**config.mk**
```make
export PLATFORM = ihp-sg13g2
export DESIGN_NAME = nonce_feeder
export DESIGN_NICKNAME = d
export VERILOG_FILES = /design/src/rtl/nonce_feeder.sv
export SDC_FILE = /design/constraint.sdc
export NUM_CORES = 2
export LEC_CHECK = 0
export BUFFER_PORTS_ARGS = -buffer_cell sg13g2_buf_2
export CAP_MARGIN = 20
export CORE_AREA = 20 20 432 435
export CTS_CLUSTER_DIAMETER = 50
export CTS_CLUSTER_SIZE = 5
export DETAILED_ROUTE_END_ITERATION = 6
export DIE_AREA = 0 0 452 455
export GPL_TIMING_DRIVEN = 0
export PLACE_DENSITY = 0.92
export SLEW_MARGIN = 40
export SYNTH_ARGS = -nofsm -noshare
export SYNTH_HDL_FRONTEND = slang
export SYNTH_SLANG_ARGS = --single-unit
```
**constraint.sdc**
```tcl
create_clock -name clk -period 4.5 [get_ports clk]
set_input_delay 1.125 -clock clk [delete_from_list [all_inputs] [get_ports clk]]
set_output_delay 1.125 -clock clk [all_outputs]
set_load 0.05 [all_outputs]
```
**src/rtl/nonce_feeder.sv**
```systemverilog
// rtl/nonce_feeder.sv - job-to-header feeder: one active plus one pending mining job, one header per nonce

module nonce_feeder (
    input  logic         clk,
    input  logic         rst,
    input  logic         job_valid,
    output logic         job_ready,
    input  logic [479:0] job_template,
    input  logic [31:0]  job_nonce_start,
    input  logic [31:0]  job_nonce_end,
    input  logic         abort,
    output logic         hdr_valid,
    input  logic         hdr_ready,
    output logic [511:0] header,
    output logic [31:0]  hdr_nonce,
    output logic         busy,
    output logic         exhausted,
    output logic [32:0]  issued_count
);

    typedef enum logic {IDLE = 1'b0, RUN = 1'b1} state_t;

    state_t         state_q, state_d;
    logic [479:0]   tmpl_q, tmpl_d;
    logic [31:0]    nonce_q, nonce_d;
    logic [31:0]    end_q, end_d;
    logic           pend_full_q, pend_full_d;
    logic [479:0]   pend_tmpl_q, pend_tmpl_d;
    logic [31:0]    pend_start_q, pend_start_d;
    logic [31:0]    pend_end_q, pend_end_d;
    logic           exhausted_q, exhausted_d;
    logic [32:0]    issued_q, issued_d;

    logic hs;
    logic accept;

    assign job_ready    = !pend_full_q && !abort && !rst;
    assign hs           = (state_q == RUN) && hdr_ready;
    assign accept       = job_valid && job_ready;

    assign hdr_valid    = (state_q == RUN);
    assign busy         = (state_q == RUN);
    assign header       = {tmpl_q, nonce_q};
    assign hdr_nonce    = nonce_q;
    assign exhausted    = exhausted_q;
    assign issued_count = issued_q;

    always_comb begin
        state_d      = state_q;
        tmpl_d       = tmpl_q;
        nonce_d      = nonce_q;
        end_d        = end_q;
        pend_full_d  = pend_full_q;
        pend_tmpl_d  = pend_tmpl_q;
        pend_start_d = pend_start_q;
        pend_end_d   = pend_end_q;
        exhausted_d  = 1'b0;
        issued_d     = issued_q;

        if (abort) begin
            // A handshake coinciding with abort still counts, but never raises exhausted.
            if (hs) begin
                issued_d = issued_q + 33'd1;
            end
            state_d     = IDLE;
            pend_full_d = 1'b0;
        end else begin
            if (hs) begin
                issued_d = issued_q + 33'd1;
                if (nonce_q != end_q) begin
                    nonce_d = nonce_q + 32'd1;
                end else begin
                    exhausted_d = 1'b1;
                    if (pend_full_q) begin
                        tmpl_d      = pend_tmpl_q;
                        nonce_d     = pend_start_q;
                        end_d       = pend_end_q;
                        pend_full_d = 1'b0;
                        issued_d    = 33'd0;
                    end else begin
                        state_d = IDLE;
                    end
                end
            end
            // A job arriving as the last job finishes becomes active directly, avoiding a bubble.
            if (accept) begin
                if (state_d == IDLE) begin
                    tmpl_d   = job_template;
                    nonce_d  = job_nonce_start;
                    end_d    = job_nonce_end;
                    issued_d = 33'd0;
                    state_d  = RUN;
                end else begin
                    pend_tmpl_d  = job_template;
                    pend_start_d = job_nonce_start;
                    pend_end_d   = job_nonce_end;
                    pend_full_d  = 1'b1;
                end
            end
        end
    end

    always_ff @(posedge clk) begin
        if (rst) begin
            state_q      <= IDLE;
            tmpl_q       <= '0;
            nonce_q      <= '0;
            end_q        <= '0;
            pend_full_q  <= 1'b0;
            pend_tmpl_q  <= '0;
            pend_start_q <= '0;
            pend_end_q   <= '0;
            exhausted_q  <= 1'b0;
            issued_q     <= '0;
        end else begin
            state_q      <= state_d;
            tmpl_q       <= tmpl_d;
            nonce_q      <= nonce_d;
            end_q        <= end_d;
            pend_full_q  <= pend_full_d;
            pend_tmpl_q  <= pend_tmpl_d;
            pend_start_q <= pend_start_d;
            pend_end_q   <= pend_end_d;
            exhausted_q  <= exhausted_d;
            issued_q     <= issued_d;
        end
    end

endmodule

```
==> flow_summary_export.csv <==
group,metric,value,unit
clock_tree,cts_tree,"built",
timing,fin_crit_sh,78.1,%
floorplanning,floorplan.tapcells,0,
power_and_ir_drop,cellLeakagePower,3440,nW
critical_path,arrival,3.80,ns
final_layout,regArea,55100,µm²
timing,final-hold-violation-count,0,
logic_synthesis,synth_area,101000,µm²
placed_design,postPlaceCellArea,123000,µm²
placed_design,gp_congestion,0.624,
power_and_ir_drop,peakVddDrop,0.00543,V
logic_synthesis,syn_inst,5514,
logic_synthesis,ys_seq_area_share,54.5,%
power_and_ir_drop,clkPwrFrac,49.4,%
power_and_ir_drop,sw_frac_of_total,18.4,%
floorplanning,die_w,452,µm
floorplanning,num_rows,109,
logic_synthesis,yosysWarnings,1,
timing,setup_viol,0,
detailed_routing,dr.pass1.iters,5,
floorplanning,core,170000,µm²
final_layout,drive_gt1_share,27.0,%
flow_run,maxCapViolCount,0,
critical_path,end_kind,"flop",
power_and_ir_drop,p_int,25.3,mW
critical_path,cp.required,4.78,ns
placed_design,pre_cts_ws,0.838,ns
timing,fin_crit,3.52,ns
final_layout,mostFrequentLayoutCells,"buf_2, dfrbpq_1, tiehi, nand2_1, a21oi_1",
timing,fmax,284,MHz
critical_path,critPathMaxFanout,8,
clock_tree,clock-root-buffer,"buf_16",
global_routing,grt_pass1_vias,57900,
timing,worst_slack,0.984,ns
detailed_routing,ant_nets,0,
timing,finClkSkew,0.0219,ns
final_layout,fin_nets,9091,
floorplanning,io_pins,1130,
global_routing,track_usage,22.2,%
power_and_ir_drop,seq_power_share,44.9,%
min_path,hp-start,"pend_start_q[19]",
final_layout,syn_to_final_growth,36.8,%
detailed_routing,first_iter_violations,8497,
clock_tree,cts_resized,0,
power_and_ir_drop,power.switching,5.71,mW
detailed_routing,vias_per_cell,7.28,
power_and_ir_drop,combPwrFrac,5.7,%
detailed_routing,routedWlPerCell,43.2,µm
critical_path,startpoint_type,"primary input",
timing,slew_headroom,80.7,%
clock_tree,cts_setup_buffers,0,
global_routing,grt_max_degree,17,
floorplanning,start_util,59.6,%
timing,worstMarginPinSlew,0.483,ns
global_routing,grt_overflow,0,
global_routing,antenna_found_initial,5,
clock_tree,clk_pin_slew,0.02,ns
clock_tree,cts_buffers,311,
detailed_routing,vias,62500,
detailed_routing,wl,371000,µm
placed_design,io_buffers,1126,
logic_synthesis,ys_ff_latch,1124,
timing,whs,0.293,ns
logic_synthesis,avgSynthCellArea,18.3,µm²
final_layout,stdcell_area,138000,µm²
logic_synthesis,ys_types,37,
timing,slew_violations,0,
clock_tree,holdBufCountCts,0,
detailed_routing,drc,0,
clock_tree,h-tree-depth,6,
power_and_ir_drop,finalPower,31.0,mW
critical_path,crit_type,"primary input to flop",
timing,grt_setup_unrepaired,"no",
timing,final.setup.tns,0,ns
min_path,hold_path_class,"flop to flop",
global_routing,grt_pass1_wl,517000,µm
floorplanning,die_area,206000,µm²
floorplanning,die_h,455,µm
critical_path,crit_path_start,"rst",
final_layout,layout_commonest_cell,"buf_2",
clock_tree,clk_latency,0.43,ns
power_and_ir_drop,power.density,224,nW/µm²
clock_tree,cts_sinks,1124,
clock_tree,clockBufferDepth,4,
placed_design,hpwl,245000,µm
status,violations,"max-fanout violations",
final_layout,multi_input_area,35200,µm²
critical_path,rr_startpoint,"hdr_nonce[3]",
timing,drv_fanout,1,
status,status,"finished, violations left",
final_layout,fillers,5142,
## synth_stat cells, drive strengths merged
cell,number,area [µm²]
dfrbpq,1124,55100
nand2,1119,8120
a21oi,1097,11900
buf,655,10700
o21ai,618,5610
a22oi,525,5700
inv,46,250
nor3,44,457
xor2,35,508
nand3,33,299
nor2,33,254
a221oi,29,421
nand4,21,229
nor4,19,305
a21o,18,230
and4,17,247
and2,16,145
and3,13,165
nor2b,11,99.8
nand2b,10,90.7
xnor2,10,145
nand3b,7,88.9
or2,5,45.4
or4,4,58.1
mux2,3,54.4
or3,1,12.7
tiehi,1,7.26
## layer usage
metal	routed length (µm)	track usage (%)	share of wire, %
Metal2	158000	52.6	43
Metal4	64300	7.48	17
Metal3	143000	30.8	39
Metal5	5300	0.658	1.4
## critical path: stages
cell and delay (ns):
buf_4 0.12, or2_1 0.13, buf_2 0.11, or2_1 0.12, buf_4 0.08, buf_1 0.18
nor3_2 0.20, buf_2 0.33, buf_4 0.21, buf_1 0.33, buf_4 0.24, buf_1 0.29
nand2_1 0.19, a21oi_1 0.12
## sequential cells by signal, summed over array words and instances, names as in the netlist
register,cells
pend_tmpl_q,480
tmpl_q,480
issued_count,33
end_q,32
hdr_nonce,32
pend_end_q,32
pend_start_q,32
busy,1
exhausted,1
pend_full_q,1
## stage by stage
stage / util, % / std cells
2_1_floorplan: - / 6637
3_3_place_gp: 70.4 / 7763
5_1_grt: 81.5 / 8584
4_1_cts: 81.5 / 8582
6_report: 81.5 / 8585
3_5_place_dp: 72.4 / 8228
## final cells by class
type | count | share of cell area (%)
sequential | 1124 | 39.8
multi-input combinational | 3688 | 25.4
clock buffer | 340 | 11.1
timing repair buffer | 1592 | 9.83
buffer | 655 | 7.70
tie | 1124 | 5.90
inverter | 46 | 0.181
clock inverter | 14 | 0.0590
antenna | 2 | 0.00787
## path summary, 6_finish.rpt
path / end / slack [ns] / cells after the start
max: pend_tmpl_q[477] / 0.98 / 14
min: pend_start_q[19] / 0.29 / 2
max reg2reg: pend_tmpl_q[477] / 1.35 / 15
min reg2reg: pend_start_q[19] / 0.29 / 2
## power by group through the flow
stage	Clock (mW)	Sequential, mW	Combinational, mW
global route	15.6	13.9	1.83
CTS	15.1	13.9	1.66
finish	15.3	13.9	1.76
floorplan	0	14.2	0.711
global placement	0	14.0	1.49
detailed placement	0	14.0	1.59
## logic make-up (layout without fill, tap and decap cells)
| logic type | Yosys count | in the layout | share of synthesized area (%) |
|---|---|---|---|
| mux | 3 | 3 | 0.0538 |
| other cells | 1 | 1126 | 0.00718 |
| compound gates | 2287 | 2287 | 23.5 |
| simple gates | 1353 | 1353 | 10.5 |
| flops | 1124 | 1124 | 54.5 |
| xor+xnor | 45 | 45 | 0.646 |
| buf+inv | 701 | 2647 | 10.8 |
Power figures use the tool's default switching activity.
